File: config.mk
export PLATFORM = asap7
export DESIGN_NAME = alarm_ctrl
export DESIGN_NICKNAME = d
export VERILOG_FILES = /design/src/rtl/alarm_pkg.sv /design/src/rtl/alarm_ctrl_tick_timer.sv /design/src/rtl/alarm_ctrl.sv
export SDC_FILE = /design/constraint.sdc
export NUM_CORES = 1
export LEC_CHECK = 0
export BUFFER_PORTS_ARGS = -buffer_cell BUFx4_ASAP7_75t_R
export CAP_MARGIN = 20
export CORE_ASPECT_RATIO = 0.7
export CORE_UTILIZATION = 39
export CORNER = BC
export DETAILED_ROUTE_END_ITERATION = 12
export PLACE_DENSITY = 0.67
export REMOVE_ABC_BUFFERS = 1
export SETUP_SLACK_MARGIN = 40.0
export SLEW_MARGIN = 20
export SYNTH_ARGS = -nofsm -noshare
export SYNTH_HDL_FRONTEND = slang
export SYNTH_SLANG_ARGS = --single-unit
File: constraint.sdc
# times in ps, capacitances in fF
create_clock -name clock -period 240 [get_ports clock]
set_input_delay 60 -clock clock [delete_from_list [all_inputs] [get_ports clock]]
set_output_delay 60 -clock clock [all_outputs]
set_load 0.5 [all_outputs]
File: src/rtl/alarm_pkg.sv
// Shared types and constants for the alarm controller.
package alarm_pkg;

  localparam int unsigned TIME_W     = 6;
  localparam int unsigned MAX_MINSEC = 59;

  typedef enum logic [1:0] {
    IDLE    = 2'd0,
    ARMED   = 2'd1,
    RINGING = 2'd2,
    SNOOZE  = 2'd3
  } state_t;

  // Minute/second increment that wraps 59 -> 0.
  function automatic logic [TIME_W-1:0] inc_mod60(input logic [TIME_W-1:0] v);
    return (v == TIME_W'(MAX_MINSEC)) ? '0 : v + TIME_W'(1);
  endfunction

endpackage

File: src/rtl/alarm_ctrl_tick_timer.sv
// Counts 1 Hz ticks since the last clear; done flags the tick that reaches the limit.
module tick_timer
  import alarm_pkg::*;
(
  input  logic              clock,
  input  logic              reset,
  input  logic              clear,
  input  logic              tick_1hz,
  input  logic [TIME_W-1:0] limit,
  output logic              done
);

  logic [TIME_W-1:0] count;

  always_ff @(posedge clock or negedge reset) begin
    if (!reset) begin
      count <= '0;
    end else if (clear) begin
      count <= '0;
    end else if (tick_1hz) begin
      count <= count + TIME_W'(1);
    end
  end

  // The limit-th tick is the one arriving while count still holds limit-1.
  assign done = tick_1hz && (count == limit - TIME_W'(1));

endmodule

File: src/rtl/alarm_ctrl.sv
// Alarm controller: alarm-time registers, match edge detect and ring/snooze FSM.
// Define ALARM_SNOOZE_EN to enable the snooze input and SNOOZE state.
module alarm_ctrl
  import alarm_pkg::*;
#(
  parameter int unsigned RING_TIMEOUT_S = 30,
  parameter int unsigned SNOOZE_S       = 10,
  parameter int unsigned DEFAULT_MIN    = 0,
  parameter int unsigned DEFAULT_SEC    = 30
) (
  input  logic              clock,
  input  logic              reset,
  input  logic              tick_1hz,
  input  logic [TIME_W-1:0] cur_min,
  input  logic [TIME_W-1:0] cur_sec,
  input  logic              arm,
  input  logic              set_mode,
  input  logic              btn_min,
  input  logic              btn_sec,
  input  logic              stop,
  input  logic              snooze,
  output logic              play_sound,
  output logic [TIME_W-1:0] alm_min,
  output logic [TIME_W-1:0] alm_sec,
  output logic [1:0]        state
);

  state_t            state_q;
  state_t            state_n;
  logic              match;
  logic              match_q;
  logic              trigger;
  logic              counting;
  logic              timer_clear;
  logic              timer_done;
  logic [TIME_W-1:0] limit;

  assign match    = (cur_min == alm_min) && (cur_sec == alm_sec);
  assign trigger  = match && !match_q;
  assign counting = (state_q == RINGING) || (state_q == SNOOZE);
  assign limit    = (state_q == SNOOZE) ? TIME_W'(SNOOZE_S) : TIME_W'(RING_TIMEOUT_S);

  // Every state entry restarts the shared timer.
  assign timer_clear = (state_n != state_q);

  tick_timer u_timer (
    .clock    (clock),
    .reset    (reset),
    .clear    (timer_clear),
    .tick_1hz (tick_1hz && counting),
    .limit    (limit),
    .done     (timer_done)
  );

`ifndef ALARM_SNOOZE_EN
  logic unused_snooze;
  assign unused_snooze = snooze;
`endif

  always_ff @(posedge clock or negedge reset) begin
    if (!reset) begin
      state_q    <= IDLE;
      play_sound <= 1'b0;
      match_q    <= 1'b1;
    end else begin
      state_q    <= state_n;
      play_sound <= (state_n == RINGING);
      match_q    <= match;
    end
  end

  // Next state, highest priority first: arm, set_mode, stop, snooze, timer, trigger.
  always_comb begin
    state_n = state_q;
    if (!arm) begin
      state_n = IDLE;
    end else if (set_mode) begin
      state_n = ARMED;
    end else begin
      case (state_q)
        IDLE:    state_n = ARMED;
        ARMED:   if (trigger) state_n = RINGING;
        RINGING: begin
          if (stop) state_n = ARMED;
`ifdef ALARM_SNOOZE_EN
          else if (snooze) state_n = SNOOZE;
`endif
          else if (timer_done) state_n = ARMED;
        end
        SNOOZE: begin
          if (stop) state_n = ARMED;
          else if (timer_done) state_n = RINGING;
        end
        default: state_n = IDLE;
      endcase
    end
  end

  // Alarm time edit; independent of arm.
  always_ff @(posedge clock or negedge reset) begin
    if (!reset) begin
      alm_min <= TIME_W'(DEFAULT_MIN);
      alm_sec <= TIME_W'(DEFAULT_SEC);
    end else if (set_mode) begin
      if (btn_min) alm_min <= inc_mod60(alm_min);
      if (btn_sec) alm_sec <= inc_mod60(alm_sec);
    end
  end

  assign state = state_q;

endmodule

# After elaboration in Yosys (flattened, before gate mapping)
# Cells that the tools add are included.
word_totals:
  memories: 0
  word_cells: 43
  ff_bits: 22
  latchBits: 0
  rom_bits: 0
  mem_bits_rw: 0
classes:
  shift: 0
  n_div: 0
  n_lt_le_gt_ge: 0
  n_bitwise: 0
  reduce_logical: 10
  eq_ne: 10
  muxes: 13
  multipliers: 0
  n_addsub: 4
op_table:
  columns: ["cell", "n"]
  rows:
  - ["$mux 6", 4]
  - ["$add 6x1->6 const B", 3]
  - ["$eq 6x6->1", 3]
  - ["$mux 2", 7]
  - ["$eq 6x6->1 const B", 2]
  - ["$pmux 2 s4", 1]
  - ["$eq 2x2->1 const B", 3]
  - ["$sub 5x1->6 const B", 1]
  - ["$mux 5", 1]
  - ["$logic_and 1x1->1", 4]
  - ["$reduce_and 2->1", 2]
  - ["$eq 2x1->1 const B", 1]
  - ["$logic_not 2->1", 1]
  - ["$ne 2x2->1", 1]
  - ["$reduce_bool 2->1", 1]
  - ["$logic_not 1->1", 1]
  - ["$logic_or 1x1->1", 1]

# Depth between registers and ports, before layout
# Gate-level depths: netlist of the first run.
logic_depth:
  ltp_word: 12
  depth_mapped: 7
  depth_no_buf: 7

# Modules after synthesis
# Synthesis of the first run repeated with hierarchy kept, for this count alone.
hier_totals:
  hier_cells: 156
  area_unflattened_um2: 21.943
by_module_without_submodules:
  columns: ["module", "instances", "seq_area_each_um2", "cells_each", "area_each_um2"]
  rows:
  - ["alarm_ctrl", 1, 6.065, 112, 15.542]
  - ["tick_timer", 1, 2.274, 44, 6.401]

# Least setup slack after synthesis of the first run
# OpenSTA, ideal clock, no wires.
synth_path:
  path_kind: "input -> register"
  startpoint: "input port cur_min[0]"
  endpoint: "register u_timer.count[2]"
  required_time_ps: 225.1
  n_path_buf: 0
  setup_time_ps: 14.9
  arrival_ps: 237.7
  stages: 7
  slack_ps: -12.6
  path_cell_list: "XNOR2x2 > OR4x1 > OR5x1 > OA211x2 > OA21x2 > XNOR2x1 > AND4x2"
synth_between:
  elab_chain_cells: 9
synth_rtl:
  columns: ["item", "line_no", "text"]
  rows:
  - ["start, declared", "alarm_ctrl.sv:14", "input logic [TIME_W-1:0] cur_min,"]
  - ["$eq 6x6->1 (*)", "alarm_ctrl.sv:38", "assign match = (cur_min == alm_min) && (cur_sec == alm_sec);"]
  - ["$logic_and 1x1->1 (*)", "alarm_ctrl.sv:38", null]
  - ["$logic_and 1x1->1 (*)", "alarm_ctrl.sv:39", "assign trigger = match && !match_q;"]
  - ["$mux 2 (*)", "alarm_ctrl.sv:82", "ARMED: if (trigger) state_n = RINGING;"]
  - ["$pmux 2 s4 (*)", "alarm_ctrl.sv:80", "case (state_q)"]
  - ["$mux 2 (*)", "alarm_ctrl.sv:77", "end else if (set_mode) begin"]
  - ["$mux 2 (*)", "alarm_ctrl.sv:75", "if (!arm) begin"]
  - ["net state_n[0]", "alarm_ctrl.sv:29", "state_t state_n;"]
  - ["$ne 2x2->1 (*)", "alarm_ctrl.sv:44", "assign timer_clear = (state_n != state_q);"]
  - ["$mux 6 / $reduce_bool 2->1 (equally long branches)", null, null]
  - ["end signal, assigned", "alarm_ctrl_tick_timer.sv:21", "count <= count + TIME_W'(1);"]
  - ["end, declared", "alarm_ctrl_tick_timer.sv:13", "logic [TIME_W-1:0] count;"]
# Mark *: on every way through the listed nets, which the timed path passes. The rest lies on a longest branch.
# A chain may end at the register's enable or synchronous reset.

# Final worst setup path of the first run
layout_path:
  startpoint: "register alm_min[0]"
  endpoint: "register u_timer.count[0]"
layout_between:
  elab_chain_cells: 9
layout_rtl:
  columns: ["item", "line_no", "text"]
  rows:
  - ["start, declared", "alarm_ctrl.sv:23", "output logic [TIME_W-1:0] alm_min,"]
  - ["start signal, assigned", "alarm_ctrl.sv:102", "alm_min <= TIME_W'(DEFAULT_MIN);"]
  - ["start signal, assigned", "alarm_ctrl.sv:105", "if (btn_min) alm_min <= inc_mod60(alm_min);"]
  - ["$eq 6x6->1 (*)", "alarm_ctrl.sv:38", null]
  - ["$logic_and 1x1->1 (*)", "alarm_ctrl.sv:38", null]
  - ["$logic_and 1x1->1 (*)", "alarm_ctrl.sv:39", null]
  - ["$mux 2 (*)", "alarm_ctrl.sv:82", null]
  - ["$pmux 2 s4 (*)", "alarm_ctrl.sv:80", null]
  - ["$mux 2 (*)", "alarm_ctrl.sv:77", null]
  - ["$mux 2 (*)", "alarm_ctrl.sv:75", null]
  - ["net state_n[0]", "alarm_ctrl.sv:29", null]
  - ["$ne 2x2->1 (*)", "alarm_ctrl.sv:44", null]
  - ["$mux 6 / $reduce_bool 2->1 (equally long branches)", null, null]
# Marked as above.

==> results.md, run 1 <==
* Std-Cell Rows at 21
* Post-layout total power at 519.8 uW
* Status: finished, violations left
* Vias per cell at 5.707
* Total GRT Usage at 6.367%
* H-tree depth at 1
* Nets at 244
* Final Slew Violations at 0
* Busiest grt layer: M2
* 1st-pass router iterations at 3
* Sequential-to-total area share from yosys stat at 42.46%
* Post-Synthesis Cell Area at 19.64 sq um
* Synthesis-to-layout area growth at 41.20%
* VDD IR max at 4.633 mV
* Most frequent cells in the layout: 34 x BUFx4, 23 x BUFx3, 22 x DFFASRHQNx1, 22 x TIEHIx1, 21 x INVx1
* Clk_skew at 2.597 ps
* M3 Usage GRT at 12.85%
* Final worst slack at -4.176 ps
* Yosys cell types at 27
* Setup Viol. Count Final at 5
* Io pins at 36
* LEAKAGE at 16.17 nW
* Share of layout cells above drive strength 1 at 43.89%
* M2 usage at 13.77%
* Synthesized instance count at 139
* Final wirelength at 400 um
* DP HPWL at 330.2 um
* Tmin final at 244.2 ps
* Commonest non-fill, non-tap cell in the layout: BUFx4
* # DRC at 0
* Synth Register Bits at 22
* DR WL/cell at 1.521 um
* CP required at 262 ps
* Clock buffer depth at 2
* N_diodes at 0
* Final period util at 101.7%
* Yosys warnings at 1
* Core footprint at 47.76 sq um
* Crit Path Max Fanout at 6
* Largest net degree at the start of global routing at 23
* WP buf/inv at 0
* First-pass GRT wire length at 670 um
* Fin. Hold Viols at 0
* Arr. time, crit path at 267 ps
* Failing checks: setup timing
* Clock transition at the registers of the reported paths at 26 ps
* Worst path top cell family by delay: simple AND/OR/NAND/NOR gates
* Critical Path Source Type: flip-flop
* Total gr overflow at 0
* Iter 0 DRT Violations at 31
* Number of max-cap violations at 0
* TritonCTS Sinks at 22
* CP Cell Sequence: XNOR2x2, OR4x1, OR5x1, OA211x2, OA21x2, XNOR2x1, AND4x2
* Fin Hold WS at 27.94 ps
* CTS tree: done
* Slew @ Worst Pin at 45.81 ps
* Number of global-route vias before repair at 1485
* CTS root buf: BUFx2
* Placed Area at 27.09 sq um
* Inserted Clock Buffers at 3
* Syn Area/Cell at 0.1413 sq um
* Worst Hold Class: in2async
* DIE AREA at 83.19 sq um
* Slew HR at 85.68%
* Vias at 1501
* CP peak stage delay at 48 ps
* PwrDens at 18740 nW/um^2
* Final instance area at 27.73 sq um
* F_max at 4095 MHz
* Worst path slowest cell: DFFASRHQNx1
* RSZ-0062 raised after global routing: yes
* RePlAce Congestion at 0.5250
* IO Port Bufs at 34
* Routed Antenna Nets at 0
* Setup Crit Path Kind: reg2reg
* Setup crit end kind: flip-flop
* Die X at 10.48 um
* Die H at 7.937 um
* Initial Util at 41.12%
* Latest clock arrival within the worst-skew pair at 34 ps
* Grt M4 use at 3.063%
cell type report:
cell class / count / area (sq um)
sequential: 22 / 8.340
tie: 22 / 0.9623
clock buffer: 3 / 0.2187
tap: 42 / 1.225
multi-input combinational: 91 / 10.21
timing repair buffer: 58 / 5.628
inverter: 25 / 1.152
fill: 257 / 20.03
where the power goes:
| group | switching [mW] | internal [mW] |
|---|---|---|
| Clock | 0.0406 | 0.0172 |
| Combinational | 0.114 | 0.178 |
| Sequential | 0.0249 | 0.145 |
| Total | 0.179 | 0.340 |
per-layer routing:
metal	wire [um]	vias to the layer above
M7	0	-
M4	46	15
M1	-	596
M5	12	0
M6	0	0
M2	150	804
M3	190	86
timing repair:
item,CTS,global route
pin swaps,8,5
gates resized for setup,2,3
endpoints found under the setup margin,7,12
hold buffers,0,0
setup buffers,3,0
final timing paths:
path	cells past startpoint	startpoint	endpoint	slack (ps)
min reg2reg	2	u_timer.count[2]	u_timer.count[2]	57
max	7	alm_min[0]	u_timer.count[0]	-4
max in group asynchronous	1	reset	alm_sec[4]	183
max reg2reg	7	alm_min[0]	u_timer.count[0]	-4
min	1	reset	alm_sec[5]	28
min in group clock	3	btn_sec	alm_sec[0]	53
metrics by stage:
stage | TNS, ps | std cells | utilization (%) | setup WS, ps
floorplan | -67.87 | 160 | - | -12.63
global placement | -173.7 | 257 | 56.72 | -30.44
detailed placement | -185.8 | 257 | 56.72 | -32.56
CTS | -16.31 | 263 | 57.97 | -4.675
global route | -40.55 | 263 | 58.06 | -9.084
finish | -14.31 | 263 | 58.06 | -4.176
state kept, by name, summed over array words and instances, names as in the netlist:
register       cells
state              2
match_q            1
u_timer.count      6
alm_sec            6
play_sound         1
alm_min            6
synth_stat cells:
library cell | number | area [sq um]
AO21x1 | 11 | 0.9623
INVx1 | 24 | 1.050
OA21x2 | 1 | 0.1021
AND2x2 | 4 | 0.3499
NOR3x1 | 1 | 0.1604
AND3x1 | 3 | 0.2624
OR4x1 | 4 | 0.4082
AND3x2 | 2 | 0.2041
OA22x2 | 1 | 0.1458
DFFASRHQNx1 | 22 | 8.340
NOR2x1 | 4 | 0.3499
AND4x2 | 4 | 0.4666
NAND2x1 | 7 | 0.6124
AOI21x1 | 1 | 0.1166
XNOR2x2 | 5 | 0.8019
OAI21x1 | 5 | 0.5832
OA211x2 | 3 | 0.3499
XOR2x2 | 4 | 0.6415
INVx2 | 1 | 0.05832
XNOR2x1 | 8 | 1.400
AO32x1 | 2 | 0.2333
OR5x1 | 2 | 0.2333
TIEHIx1 | 1 | 0.04374
OR3x1 | 9 | 0.7873
NAND3x1 | 1 | 0.1604
AND4x1 | 2 | 0.2041
OR2x2 | 7 | 0.6124
cell families after synthesis:
logic type / synth area share, %
XOR/XNOR: 14.48
buffers and inverters: 5.642
AND/OR/NAND/NOR: 24.50
AO/OA/AOI/OAI: 12.69
flip-flops: 42.46
other: 0.2227
Note: power is estimated with default switching activity, not from simulation.
==> run 2: changes to the inputs <==
--- a/config.mk
+++ b/config.mk
@@ -7,11 +7,13 @@
 export LEC_CHECK = 0
 export BUFFER_PORTS_ARGS = -buffer_cell BUFx4_ASAP7_75t_R
 export CAP_MARGIN = 20
+export CELL_PAD_IN_SITES_DETAIL_PLACEMENT = 0
+export CELL_PAD_IN_SITES_GLOBAL_PLACEMENT = 1
 export CORE_ASPECT_RATIO = 0.7
-export CORE_UTILIZATION = 39
+export CORE_UTILIZATION = 38
 export CORNER = BC
 export DETAILED_ROUTE_END_ITERATION = 12
-export PLACE_DENSITY = 0.67
+export PLACE_DENSITY = 0.79
 export REMOVE_ABC_BUFFERS = 1
 export SETUP_SLACK_MARGIN = 40.0
 export SLEW_MARGIN = 20
==> run 2 against run 1 <==
Net effect: combinational power up 8.6%; utilization up 0.23 points; power up 4.8%; setup slack worse by 0.70 ps; via count up 3.2%; wire length up 4.3%; the flow still finishes with violations (setup timing); global-route usage down 0.30 points; clock-buffer cell count unchanged; final cell count up 1.1%.
==> results.md, run 2 (synthesis gave the netlist of run 1 again) <==
* Latest clock arrival within the worst-skew pair at 35 ps
* Die X at 10.59 um
* Final instance area at 28.20 sq um
* WP buf/inv at 0
* Number of max-cap violations at 0
* CTS root buf: BUFx2
* Placed Area at 26.83 sq um
* Total gr overflow at 0
* Crit Path Max Fanout at 6
* Vias at 1549
* Final wirelength at 417 um
* RePlAce Congestion at 0.5389
* Worst path slowest cell: DFFASRHQNx1
* Number of global-route vias before repair at 1500
* Comb pwr share at 58.2%
* Switch Pwr at 187.9 uW
* DIE AREA at 84.88 sq um
* DR WL/cell at 1.568 um
* Switching part of the total power at 34.49%
* Core footprint at 48.38 sq um
* Total GRT Usage at 6.065%
* Failing checks: setup timing
* N_diodes at 0
* R2r worst-path depth at 7
* VDD IR max at 5.392 mV
* CP Cell Sequence: XNOR2x2, OR4x1, OR5x1, OA211x2, OA21x2, XNOR2x1, AND4x2
* Routed Antenna Nets at 0
* Dpl ws at -32.94 ps
* Vias per cell at 5.823
* Nets at 247
* Initial Util at 40.60%
* Worst path top cell family by delay: simple AND/OR/NAND/NOR gates
* Final worst slack at -4.872 ps
* Arr. time, crit path at 267 ps
* Reg-to-reg endpoint: u_timer.count[5]
* Largest net degree at the start of global routing at 23
* First-pass GRT wire length at 670 um
* Critical Path Source Type: flip-flop
* Clock transition at the registers of the reported paths at 26 ps
* IO Port Bufs at 34
* CP peak stage delay at 49 ps
* Internal at 356.9 uW
* Number of fill cells at 264
* # DRC at 0
* LEAKAGE at 16.62 nW
* Commonest non-fill, non-tap cell in the layout: BUFx4
* Iter 0 DRT Violations at 19
* Setup Viol. Count Final at 6
* Worst setup path startpoint: alm_min[0]
* F_max at 4084 MHz
* Worst Hold Class: in2async
* Biggest regs: alm_min x6, alm_sec x6, u_timer.count x6
* Synthesis-to-layout area growth at 43.58%
* CP required at 262 ps
* Fin. Hold Viols at 0
* Setup Crit Path Kind: reg2reg
* PwrDens at 19320 nW/um^2
* Setup crit end kind: flip-flop
* CTS tree: done
* Status: finished, violations left
* R2r startpoint: alm_min[0]
* Io pins at 36
* Die H at 8.014 um
* Final period util at 102.0%
* Clk_skew at 3.113 ps
* Post-layout total power at 544.9 uW
* Std-Cell Rows at 21
* RSZ-0062 raised after global routing: yes
* Sum Neg Setup Slack at -24.95 ps
* Final Slew Violations at 0
* Share of layout cells above drive strength 1 at 44.64%
* 1st-pass router iterations at 4
* DP HPWL at 322.1 um
* Most frequent cells in the layout: 32 x BUFx4, 24 x BUFx3, 22 x DFFASRHQNx1, 22 x TIEHIx1, 21 x INVx1
* R2r setup slk at -5 ps
* Slew HR at 85.09%
* Clock buffer depth at 2
* TritonCTS Sinks at 22
* H-tree depth at 1
* Clock network power share at 10.5%
* Inserted Clock Buffers at 3
* Reg power frac at 31.3%
* Slew @ Worst Pin at 47.70 ps
* Tmin final at 244.9 ps
## run 2: cell types whose count changed in the layout (fill, tap and decap cells not counted), sizes merged
cell	before	now
BUF	61	64
## run 2: layout make-up
class                   instances  area [sq um]  share of cell area, %
well taps                      42         1.225                  4.343
repair buffers                 61         6.036                  21.41
multi-input cells              91         10.21                  36.19
inverters                      25         1.210                  4.292
tie cells                      22        0.9623                  3.413
clock buffers                   3        0.2187                 0.7756
flip-flops and latches         22         8.340                  29.58
## run 2: how the worst max path moves through the flow
stage | to | slack [ps] | cells after the start
finish | u_timer.count[5] | -5 | 7
global route | u_timer.count[5] | -11 | 7
floorplan | u_timer.count[2] | -13 | 7
global placement | u_timer.count[4] | -31 | 8
detailed placement | u_timer.count[5] | -33 | 8
CTS | u_timer.count[5] | -8 | 7
## run 2: routing by layer
layer | global-route usage, % | vias up | wire (um) | share of wire (%)
M1 | - | 601 | - | -
M2 | 13.99 | 844 | 165 | 40
M3 | 11.64 | 82 | 203 | 49
M4 | 1.769 | 22 | 27 | 6.5
M5 | 2.403 | 0 | 21 | 5.0
M6 | 0 | 0 | 0 | 0
M7 | 0 | - | 0 | 0
## run 2: power by group through the flow
stage,Clock (mW),Sequential (mW),Combinational [mW]
finish,0.0572,0.171,0.317
global route,0.0622,0.173,0.330
CTS,0.0591,0.171,0.292
detailed placement,0,0.175,0.283
global placement,0,0.175,0.281
floorplan,0,0.192,0.141
## run 2: through the flow
| step | cells | hold WS, ps | utilization [%] |
|---|---|---|---|
| finish | 266 | 28.44 | 58.29 |
| global route | 266 | 28.17 | 58.29 |
| CTS | 260 | 28.82 | 56.90 |
| detailed placement | 254 | 55.70 | 55.46 |
| global placement | 254 | 54.46 | 55.46 |
| floorplan | 160 | 34.21 | - |
## run 2: what timing repair did
action | 4_1_cts | 5_1_grt
endpoints found under the setup margin | 6 | 12
hold buffers | 0 | 0
setup buffers | 3 | 6
pin swaps | 3 | 8
resized for setup | 7 | 8
==> run 3: changes to the inputs <==
--- a/config.mk
+++ b/config.mk
@@ -10,10 +10,10 @@
 export CELL_PAD_IN_SITES_DETAIL_PLACEMENT = 0
 export CELL_PAD_IN_SITES_GLOBAL_PLACEMENT = 1
 export CORE_ASPECT_RATIO = 0.7
-export CORE_UTILIZATION = 38
+export CORE_UTILIZATION = 26
 export CORNER = BC
 export DETAILED_ROUTE_END_ITERATION = 12
-export PLACE_DENSITY = 0.79
+export PLACE_DENSITY = 0.6
 export REMOVE_ABC_BUFFERS = 1
 export SETUP_SLACK_MARGIN = 40.0
 export SLEW_MARGIN = 20
==> run 3 against run 2 <==
Net effect: the run still ends with setup timing unresolved; sequential share of layout area shrank 0.26 points; fmax grew 0.22%; critical path type unchanged; power is 0.97% higher.
==> results.md, run 3 (synthesis gave the netlist of run 1 again) <==
* IO Port Bufs at 34
* Worst Hold Class: in2async
* PwrDens at 19340 nW/um^2
* Fin. Hold Viols at 0
* CP dominant cell by count: XNOR2x1
* Clk_skew at 2.995 ps
* VDD IR max at 4.303 mV
* LEAKAGE at 16.54 nW
* Number of max-cap violations at 0
* Commonest non-fill, non-tap cell in the layout: BUFx4
* Arr. time, crit path at 267 ps
* H-tree depth at 1
* Synthesis-to-layout area growth at 44.84%
* Setup Crit Path Kind: reg2reg
* Inserted Clock Buffers at 3
* N_diodes at 0
* Failing checks: setup timing
* Crit Path Max Fanout at 6
* Die H at 9.271 um
* Tmin final at 244.3 ps
* Slew @ Worst Pin at 51.19 ps
* CP peak stage delay at 51 ps
* M3 routed WL at 168 um
* Multi-input logic area at 10.15 sq um
* CP Cell Sequence: XNOR2x1, OR4x1, OR5x1, OA211x2, OA21x2, XNOR2x1, AND4x2
* Routed M4 length at 44 um
* Vias per cell at 5.629
* Largest net degree at the start of global routing at 23
* Setup crit end kind: flip-flop
* Critical Path Source Type: flip-flop
* Reg area at 8.340 sq um
* R2r startpoint: alm_min[5]
* Share of layout cells above drive strength 1 at 45.58%
* DP HPWL at 344 um
* Uppermost layer routed: M5
* Slew HR at 84.00%
* Die X at 12.39 um
* 1st-pass router iterations at 2
* Final wirelength at 420 um
* Reg-to-reg endpoint: u_timer.count[0]
* Total gr overflow at 0
* Post-layout total power at 550.1 uW
* Status: finished, violations left
* Vias at 1565
* Worst path slowest cell: DFFASRHQNx1
* DIE AREA at 114.8 sq um
* Routed Antenna Nets at 0
* RSZ-0062 raised after global routing: yes
* Number of fill cells at 384
* Std-Cell Rows at 26
* Iter 0 DRT Violations at 23
* Most frequent cells in the layout: 34 x BUFx4, 28 x BUFx3, 22 x DFFASRHQNx1, 22 x TIEHIx1, 19 x INVx1
* Clock buffer depth at 2
* Fin Hold WS at 25.97 ps
* M2 wire length at 187 um
* CTS tree: done
* CTS root buf: BUFx2
* Total GRT Usage at 4.576%
* CP required at 262 ps
* RePlAce Congestion at 0.5537
* First-pass GRT wire length at 673 um
* Worst path top cell family by delay: simple AND/OR/NAND/NOR gates
* Setup Viol. Count Final at 5
* Final Slew Violations at 0
* Clock transition at the registers of the reported paths at 27 ps
* Number of global-route vias before repair at 1407
* F_max at 4093 MHz
* R2r worst-path depth at 7
* TritonCTS Sinks at 22
* WP buf/inv at 0
* Io pins at 36
* Initial Util at 27.12%
* Core footprint at 72.40 sq um
* Nets at 249
* Final worst slack at -4.327 ps
* Final period util at 101.8%
* R2r setup slk at -4 ps
* DR WL/cell at 1.511 um
* # DRC at 0
* Latest clock arrival within the worst-skew pair at 35 ps
* Biggest regs: alm_min x6, alm_sec x6, u_timer.count x6
-- run 3: cell types whose count changed in the layout (fill, tap and decap cells not counted) --
cell,change
BUFx3,+4
BUFx4,+2
BUFx4f,-2
BUFx6f,-2
INVx1,-2
INVx2,+3
INVx3,+1
INVx4,-2
NOR2x1,+1
NOR2x2,-1
-- run 3: worst reg2reg max path: stages, from the launching register on --
cell,delay [ps]
DFFASRHQNx1,51
XNOR2x1,19
OR4x1,31
OR5x1,33
OA211x2,29
OA21x2,21
XNOR2x1,20
AND4x2,29
-- run 3: through the flow --
| stage | TNS [ps] | area, sq um | setup slack, ps | util (%) | cells |
|---|---|---|---|---|---|
| after floorplan | -67.87 | 20.56 | -12.63 | - | 160 |
| after global placement | -223.4 | 27.29 | -38.89 | 37.70 | 266 |
| after detailed placement | -220.9 | 27.29 | -38.29 | 37.70 | 266 |
| after CTS | -78.19 | 27.69 | -14.87 | 38.24 | 271 |
| after global routing | -49.60 | 28.45 | -10.05 | 39.29 | 278 |
| final | -10.41 | 28.45 | -4.327 | 39.29 | 278 |
-- run 3: layer usage --
metal / global-route usage (%) / up-vias
M1: - / 607
M2: 11.67 / 861
M3: 7.064 / 74
M4: 2.467 / 23
M5: 1.592 / 0
M6: 0 / 0
M7: 0 / -
-- run 3: report_power, final --
group	internal [mW]	switching [mW]	total [mW]
Combinational	0.201	0.122	0.323
Clock	0.0172	0.0402	0.0574
Sequential	0.145	0.0247	0.170
-- run 3: worst max-delay path by stage --
stage                    start  cells after the start                to
global route        alm_min[5]                      7  u_timer.count[0]
floorplan           cur_min[0]                      7  u_timer.count[2]
detailed placement  cur_min[0]                      8  u_timer.count[5]
finish              alm_min[5]                      7  u_timer.count[0]
CTS                 alm_min[0]                      7  u_timer.count[5]
global placement    cur_min[0]                      8  u_timer.count[4]
-- run 3: area by class of cell --
| class | count | area share, % |
|---|---|---|
| repair buffers | 63 | 21.32 |
| flip-flops and latches | 22 | 29.32 |
| multi-input cells | 91 | 35.67 |
| clock buffers | 3 | 0.7688 |
| well taps | 52 | 5.331 |
| tie cells | 22 | 3.383 |
| inverters | 25 | 4.203 |
-- run 3: what timing repair did --
action	4_1_cts	5_1_grt
setup buffers	2	7
setup endpoints to repair	7	15
hold buffers	0	0
pin swaps	7	4
resized for setup	0	8
